### src/rtl/mem_arbiter.sv
// Round-robin arbiter sharing one single-port memory between fetch and load/store; one transaction in flight.
// Latency: store ack 2 cycles after request is seen, load ack 2+RD_LAT; requests are levels held until ack.
module mem_arbiter #(
    parameter int WIDTH  = 32,
    parameter int ADDR_W = 32,
    parameter int RD_LAT = 2
) (
    input  logic              clk,
    input  logic              rstn,
    input  logic              if_req,
    input  logic [ADDR_W-1:0] if_addr,
    output logic              if_ack,
    output logic [WIDTH-1:0]  if_rdata,
    input  logic              d_req,
    input  logic              d_we,
    input  logic [ADDR_W-1:0] d_addr,
    input  logic [WIDTH-1:0]  d_wdata,
    output logic              d_ack,
    output logic [WIDTH-1:0]  d_rdata,
    output logic [ADDR_W-1:0] mem_addr,
    output logic [WIDTH-1:0]  mem_wdata,
    output logic              mem_we,
    input  logic [WIDTH-1:0]  mem_rdata,
    output logic              busy
);
    typedef enum logic [1:0] {S_IDLE, S_ISSUE, S_WAIT, S_ACK} state_t;
    typedef enum logic {OWN_FETCH = 1'b0, OWN_DATA = 1'b1} owner_t;

    localparam int CNT_W = (RD_LAT > 1) ? $clog2(RD_LAT) : 1;

    state_t             state_q, state_d;
    owner_t             owner_q, owner_d;
    logic [CNT_W-1:0]   cnt_q, cnt_d;
    logic [ADDR_W-1:0]  mem_addr_q, mem_addr_d;
    logic [WIDTH-1:0]   mem_wdata_q, mem_wdata_d;
    logic               mem_we_q, mem_we_d;
    logic [WIDTH-1:0]   if_rdata_q, if_rdata_d;
    logic [WIDTH-1:0]   d_rdata_q, d_rdata_d;
    logic               grant_data;

    // owner_q doubles as last_owner: on a tie the requester that did not go last wins
    assign grant_data = d_req && (!if_req || (owner_q == OWN_FETCH));

    always_ff @(posedge clk) begin
        if (!rstn) begin
            state_q     <= S_IDLE;
            owner_q     <= OWN_DATA;
            cnt_q       <= '0;
            mem_addr_q  <= '0;
            mem_wdata_q <= '0;
            mem_we_q    <= 1'b0;
            if_rdata_q  <= '0;
            d_rdata_q   <= '0;
        end else begin
            state_q     <= state_d;
            owner_q     <= owner_d;
            cnt_q       <= cnt_d;
            mem_addr_q  <= mem_addr_d;
            mem_wdata_q <= mem_wdata_d;
            mem_we_q    <= mem_we_d;
            if_rdata_q  <= if_rdata_d;
            d_rdata_q   <= d_rdata_d;
        end
    end

    always_comb begin
        state_d     = state_q;
        owner_d     = owner_q;
        cnt_d       = cnt_q;
        mem_addr_d  = mem_addr_q;
        mem_wdata_d = mem_wdata_q;
        mem_we_d    = mem_we_q;
        if_rdata_d  = if_rdata_q;
        d_rdata_d   = d_rdata_q;
        case (state_q)
            S_IDLE: begin
                if (if_req || d_req) begin
                    state_d = S_ISSUE;
                    if (grant_data) begin
                        owner_d     = OWN_DATA;
                        mem_addr_d  = d_addr;
                        mem_wdata_d = d_wdata;
                        mem_we_d    = d_we;
                    end else begin
                        owner_d     = OWN_FETCH;
                        mem_addr_d  = if_addr;
                        mem_we_d    = 1'b0;
                    end
                end
            end
            S_ISSUE: begin
                // mem_we_q is high here only for a store, so it also selects the path
                mem_we_d = 1'b0;
                if (mem_we_q) begin
                    state_d = S_ACK;
                end else begin
                    state_d = S_WAIT;
                    cnt_d   = CNT_W'(RD_LAT - 1);
                end
            end
            S_WAIT: begin
                if (cnt_q == '0) begin
                    state_d = S_ACK;
                    if (owner_q == OWN_DATA) begin
                        d_rdata_d = mem_rdata;
                    end else begin
                        if_rdata_d = mem_rdata;
                    end
                end else begin
                    cnt_d = cnt_q - CNT_W'(1);
                end
            end
            S_ACK: begin
                state_d = S_IDLE;
            end
            default: begin
                state_d = S_IDLE;
            end
        endcase
    end

    assign if_ack    = (state_q == S_ACK) && (owner_q == OWN_FETCH);
    assign d_ack     = (state_q == S_ACK) && (owner_q == OWN_DATA);
    assign if_rdata  = if_rdata_q;
    assign d_rdata   = d_rdata_q;
    assign mem_addr  = mem_addr_q;
    assign mem_wdata = mem_wdata_q;
    assign mem_we    = mem_we_q;
    assign busy      = (state_q != S_IDLE);

endmodule

### config.mk
export PLATFORM = asap7
export DESIGN_NAME = mem_arbiter
export DESIGN_NICKNAME = d
export VERILOG_FILES = /design/src/rtl/mem_arbiter.sv
export SDC_FILE = /design/constraint.sdc
export NUM_CORES = 1
export LEC_CHECK = 0
export ABC_AREA = 1
export CORE_ASPECT_RATIO = 1.25
export CORE_UTILIZATION = 60
export CORNER = TC
export DETAILED_ROUTE_END_ITERATION = 16
export DONT_BUFFER_PORTS = 1
export MAX_ROUTING_LAYER = M5
export PLACE_DENSITY = 0.78
export SYNTH_ARGS = -nofsm -noshare
export SYNTH_HDL_FRONTEND = slang
export SYNTH_SLANG_ARGS = --single-unit
### constraint.sdc
# times in ps, capacitances in fF
create_clock -name clk -period 355 [get_ports clk]
set_input_delay 17.75 -clock clk [delete_from_list [all_inputs] [get_ports clk]]
set_output_delay 17.75 -clock clk [all_outputs]
set_load 1 [all_outputs]
==> summary.md, run 1 <==
| Metric | Value |
|---|---|
| Seq cells post-synth | `133` |
| Final ANT Viol Nets | `0` |
| Peak fanout along the critical path | `50` |
| Peak supply drop | `3850 µV` |
| Largest cells by area after synthesis | `DFFHQNx1, AOI21x1, INVx1` |
| Drt wl/cell | `2.18 µm` |
| Sw Pwr | `0.000471 W` |
| Vias | `9,620` |
| Max Clock Skew | `4.83 ps` |
| Worst path arrival time | `between 400 and 500 ps` |
| I/O Buffers | `0` |
| CTS buffer count | `17` |
| Vias per cell | `between 6 and 7` |
| Yosys warns | `1` |
| NumNets Final | `around 1,400` |
| Clk sink count | `between 100 and 150` |
| Boundary Pins | `265` |
| Die area | `approximately 230 µm²` |
| First-pass GRT wire length | `3.91 mm` |
| Post-DP Area | `~100 µm²` |
| Dominant cell type by area after synthesis | `DFFHQNx1` |
| DRC Markers | `0` |
| Int Power | `around 0.00096 W` |
| DR iter-0 viols | `160` |
| Status | `complete, but fails checks` |
| Slowest stage cell, crit path | `DFFHQNx1` |
| Fraction of layout cells with a size suffix above 1 | `0.377` |
| Synth-to-Final Area Change | `35.4%` |
| Endpoints failing setup | `0` |
| Worst path buffer plus inverter count | `6` |
| CP Capture Type | `flip-flop` |
| Register area share after synthesis | `0.373` |
| Critical path required time | `424 ps` |
| H-tree level count | `4` |
| Critical Path Max Stage Delay | `79 ps` |
| Largest net degree at the start of global routing | `67` |
| Root buffer cell | `BUFx4` |
| Layout Utilization | `0.825` |
| Switching part of the total | `0.329` |
| Final-report max-slew violation count | `0` |
| Max-cap check violation count | `0` |
| Placer Congestion | `roughly 0.61` |
| Most frequent CP cell | `BUFx2` |
| Failing checks | `negative hold slack` |
| Worst skew pair latency | `83 ps` |
| CP cell instances | `INVx1, AOI21x1, BUFx6f, NAND2x1, BUFx2, AOI21x1, BUFx2, BUFx2, BUFx2` |
| Syn avg cell area | `0.118 µm²` |
| Final WL | `3.05 mm` |
| Post-CTS setup buffers | `0` |
| Critical path's top delay family | `buffers and inverters` |
| Leakage | `126 nW` |
| Power density over the cells | `10,100 nW/µm²` |
| Vias in the first global route | `between 8,000 and 9,000` |
| Library cells used by synthesis | `17` |
| Overflow after GRT | `0` |
| Mapped Cells | `885` |
| Filler instances | `617` |
| Post-synth top area share | `0.373` |
| Fin cells | `1,403` |
| Final Hold Fails | `38` |
| Overall power | `~0.0014 W` |
| Gr usage total | `0.169` |
| Hold_buf cts | `195` |
| Max frequency | `approximately 2900 MHz` |
| Worst Setup Start Kind | `flip-flop` |
| # resized after CTS | `0` |
| Slew HR | `0.196` |
| Mapped Nets | `1,018` |
| Starting Density | `0.609` |
| Placed Cells | `943` |
| Chip Height | `16.7 µm` |
| Die X-Extent | `between 10 and 15 µm` |
| Reg clk slew, reported paths | `15 ps` |
| Netlist Area Pre-Place | `104 µm²` |
| Row cnt | `54` |
| Slew of the pin with the lowest slew margin | `257 ps` |
| Combinational share of power | `0.298` |
| Critical path type | `reg -> reg` |
| Core area | `171 µm²` |
| Clk network pwr share | `0.335` |
| Final instance area | `roughly 140 µm²` |
| Type of the tightest min-delay check | `in -> reg` |
| CTS tree | `done` |
| Hold WS | `-25.7 ps` |
| Hpwl dp | `between 1.5 and 2 mm` |
| Fin crit period | `approximately 340 ps` |
| Drt pass-1 iters | `4` |
| Sequential share of power | `0.368` |
| Max clock buf depth | `2` |
| Period utilization | `0.971` |
| Ant diodes | `0` |
==> cells by family after synthesis <==
group | count (synthesis) | synth area share
AND/OR/NAND/NOR | 184 | 0.179
flip-flops | 133 | 0.373
buffers and inverters | 273 | 0.136
AO/OA/AOI/OAI | 295 | 0.312
==> layer usage <==
layer / wire length, µm / global-route usage / share of wire
M3: 1590 / 0.269 / 0.52
M6: 0 / - / 0
M5: 196 / 0.0530 / 0.064
M4: 395 / 0.0648 / 0.13
M7: 0 / - / 0
M2: 869 / 0.246 / 0.28
==> sequential cells by signal, indices dropped and copies added (netlist names) <==
register	cells
cnt_q	1
d_rdata	32
if_rdata	32
mem_addr	32
mem_wdata	32
mem_we	1
owner_q	1
state_q	2
==> final timing paths <==
kind | start | endpoint | slack (ps) | cells after the start
max | owner_q | mem_addr[9] | 10 | 9
min | if_addr[28] | mem_addr[28] | -26 | 5
max reg2reg | owner_q | mem_addr[9] | 10 | 9
min reg2reg | if_rdata[30] | if_rdata[30] | 67 | 2
==> tightest hold or removal path: cells and delay by family <==
family / cells / cell delay, ps
and+or+nand+nor: 1 / 10
buffers and inverters: 2 / 24
AOI/OAI and AO/OA: 2 / 17
==> cell usage in the layout (no fill, tap or decap), types with 13 or more instances in the layout <==
cell,instances
NAND2x1,42
OAI21x1,66
OR3x1,64
AO21x1,64
BUFx3,13
DFFHQNx1,133
AOI21x1,163
BUFx2,430
NOR2x1,39
NAND3x1,33
BUFx10,18
INVx1,200
==> power by group through the flow <==
stage	Combinational, W	Sequential [W]	Clock [W]
5_1_grt	0.000441	0.000527	0.000493
3_5_place_dp	0.000296	0.000538	0
4_1_cts	0.000355	0.000524	0.000477
3_3_place_gp	0.000290	0.000537	0
2_1_floorplan	0.000282	0.000533	0
6_report	0.000426	0.000526	0.000478
==> cell type report <==
cell class                 count  area [µm²]  area share
clock buffer                  21        4.65      0.0330
timing repair buffer         450        33.5       0.238
tap                          108        3.15      0.0223
sequential                   133        38.8       0.275
clock inverter                 9       0.758     0.00538
inverter                     203        8.95      0.0635
multi-input combinational    479        51.1       0.363
==> cell usage after synthesis (all sizes together) <==
master  number
BUF         70
AOI21      163
OAI21       66
OA21         2
AND2         1
OR3         64
NAND3       33
INV        203
AO21        64
NAND2       43
AND3         3
NOR2        40
DFFHQN     133
==> per-stage QoR <==
| stage | setup WS, ps | setup TNS (ps) |
|---|---|---|
| after global placement | 92.6 | 0 |
| after global routing | -0.152 | -0.152 |
| final | 10.2 | 0 |
| after detailed placement | 87.5 | 0 |
| after floorplan | 112 | 0 |
| after CTS | 51.4 | 0 |
No activity file was read; power rests on OpenSTA's default activity.
==> run 2: changes to the inputs <==
CELL_PAD_IN_SITES_DETAIL_PLACEMENT = 1   (was default)
CELL_PAD_IN_SITES_GLOBAL_PLACEMENT = 1   (was default)
CORE_UTILIZATION = 51   (was 60)
PLACE_DENSITY = default   (was 0.78)
PLACE_DENSITY_LB_ADDON = 0.1   (was default)
==> summary.md, run 2 (same netlist as run 1, synthesis figures left out) <==
| Metric | Value |
|---|---|
| CP Capture Type | `flip-flop` |
| Row cnt | `58 (+7.4%)` |
| Critical path required time | `420 ps (-4 ps)` |
| Most frequent CP cell | `BUFx2` |
| Hold depth | `5 (unchanged)` |
| Placer Congestion | `0.629 (+2.5%)` |
| RR Startpoint | `state_q[1]` |
| Clk sink count | `133 (unchanged)` |
| Worst Setup Start Kind | `input pin` |
| Vias per cell | `6.95 (+1.3%)` |
| Setup TNS | `0 ps (unchanged)` |
| Worst flop-to-flop path endpoint | `if_rdata[30]` |
| Overflow after GRT | `0 (unchanged)` |
| NumNets Final | `1,420 (+0.21%)` |
| DRC Markers | `0 (unchanged)` |
| CTS buffer count | `17 (unchanged)` |
| Worst path depth | `5 (-4)` |
| Gr usage total | `0.171 (+0.00246)` |
| Ant diodes | `0 (unchanged)` |
| Slowest stage cell, crit path | `BUFx2` |
| Slew of the pin with the lowest slew margin | `256 ps (-1.37 ps)` |
| Critical path type | `in -> reg` |
| Most common cell after layout, fill and taps aside | `BUFx2` |
| Reg clk slew, reported paths | `16 ps (about the same)` |
| Unrepaired setup endpoints after global routing | `false` |
| Synth-to-Final Area Change | `36.1%` |
| Max Clock Skew | `4.90 ps (+0.0787 ps)` |
| Final ANT Viol Nets | `0 (unchanged)` |
| Max-cap check violation count | `0 (unchanged)` |
| WHS Endpoint | `mem_addr[12]` |
| Worst path arrival time | `415 ps (about the same)` |
| Fin crit period | `350 ps (+5.04 ps)` |
| Endpoints failing setup | `0 (unchanged)` |
| Drt pass-1 iters | `6 (+2)` |
| Critical Path Max Stage Delay | `115 ps (+36 ps)` |
| Max clock buf depth | `2 (unchanged)` |
| Hold WS | `-24.1 ps (+1.53 ps)` |
| Fraction of layout cells with a size suffix above 1 | `0.379 (+0.00240)` |
| First-pass GRT wire length | `4.40 mm (+13%)` |
| Final Hold Fails | `26 (-32%)` |
| Vias | `9,837 (+2.3%)` |
| Critical path's top delay family | `buffers and inverters` |
| Boundary Pins | `265 (unchanged)` |
| H-tree level count | `4 (unchanged)` |
| Die area | `266 µm² (+15%)` |
| Worst Reg-to-Reg Cells | `7 (-2)` |
| Peak supply drop | `3730 µV (-3.2%)` |
| Worst path buffer plus inverter count | `4 (-2)` |
| Slew HR | `0.201 (+0.00428)` |
| Final-report max-slew violation count | `0 (unchanged)` |
| Period utilization | `0.985 (+0.0142)` |
| Core area | `200 µm² (+17%)` |
| Hold path startpoint | `if_addr[12]` |
| I/O Buffers | `0 (unchanged)` |
| Final WL | `3.82 mm (+25%)` |
| Root buffer cell | `BUFx4` |
| Place WS | `82.3 ps (-5.13 ps)` |
| Peak fanout along the critical path | `50 (unchanged)` |
| Status | `complete, but fails checks` |
| Failing checks | `negative hold slack` |
| CTS tree | `done` |
| Reg2Reg Setup Slack | `20 ps (+10 ps)` |
| Max frequency | `2860 MHz (-1.4%)` |
| CP cell instances | `BUFx2, INVx4, BUFx3, AOI21x1, BUFx2` |
| Worst skew pair latency | `83 ps (about the same)` |
| Leakage | `126 nW (about the same)` |
| Setup slack after layout | `5.15 ps (-5.04 ps)` |
| Filler instances | `1,740 (+180%)` |
| Vias in the first global route | `8,371 (+3.3%)` |
| Type of the tightest min-delay check | `in -> reg` |
| Power density over the cells | `10,300 nW/µm² (+1.1%)` |
| Chip Height | `18.0 µm (+7.5%)` |
| Drt wl/cell | `2.70 µm (+24%)` |
| Hpwl dp | `1.77 mm (+11%)` |
| Largest net degree at the start of global routing | `67 (unchanged)` |
| Starting Density | `0.521 (-0.0877)` |
| Overall power | `0.00145 W (+1.6%)` |
| Die X-Extent | `14.8 µm (+7.2%)` |
| DR iter-0 viols | `192 (+20%)` |
| Most frequent cells in the layout | `BUFx2, INVx1, AOI21x1` |
## run 2: cell types whose count changed in the layout (fill, tap and decap cells not counted), sizes merged
| cell | before | now |
|---|---|---|
| INV | 212 | 213 |
| BUF | 471 | 474 |
| CKINVDC | 0 | 1 |
## run 2: per-stage QoR
step            util  cell area [µm²]  instances  hold slack (ps)
2_1_floorplan      -              104        885             27.1
3_3_place_gp   0.522              104        948             22.8
3_5_place_dp   0.522              104        948             23.9
4_1_cts        0.623              124       1179            -48.8
5_1_grt        0.710              142       1416            -26.5
6_report       0.710              142       1416            -24.1
## run 2: worst max path at each step
stage	from	to	slack, ps
after detailed placement	owner_q	d_rdata[18]	82
after global placement	state_q[1]	d_rdata[19]	88
after CTS	rstn	mem_wdata[2]	39
after floorplan	state_q[0]	d_rdata[0]	112
final	rstn	mem_wdata[9]	5
after global routing	rstn	mem_wdata[9]	10
## run 2: tightest hold or removal path: stages
cell     delay (ps)
INVx1             6
AOI21x1           9
NOR2x1           11
AOI21x1          10
BUFx2            20
## run 2: cell type report
type	instances	area, µm²	share of cell area
clock inverter	11	1.25	0.00885
sequential	133	38.8	0.274
tap	116	3.38	0.0239
multi-input combinational	479	51.1	0.361
clock buffer	21	4.48	0.0316
inverter	203	8.95	0.0632
timing repair buffer	453	33.7	0.238
## run 2: per-layer routing
layer / GRT usage / wire (µm)
M7: - / 0
M5: 0.0421 / 234
M2: 0.249 / 1150
M4: 0.0600 / 392
M3: 0.287 / 2040
M6: - / 0
## run 2: timing repair
action | 4_1_cts | 5_1_grt
endpoints found under the hold margin | 133 | 128
gates resized for setup | 0 | 0
setup buffers | 0 | 0
hold buffers | 199 | 237
## run 2: report_power, final
part	internal, W	switching [W]
registers	0.000506	0.0000213
clock network	0.000280	0.000209
logic	0.000165	0.000272
total	0.000950	0.000503
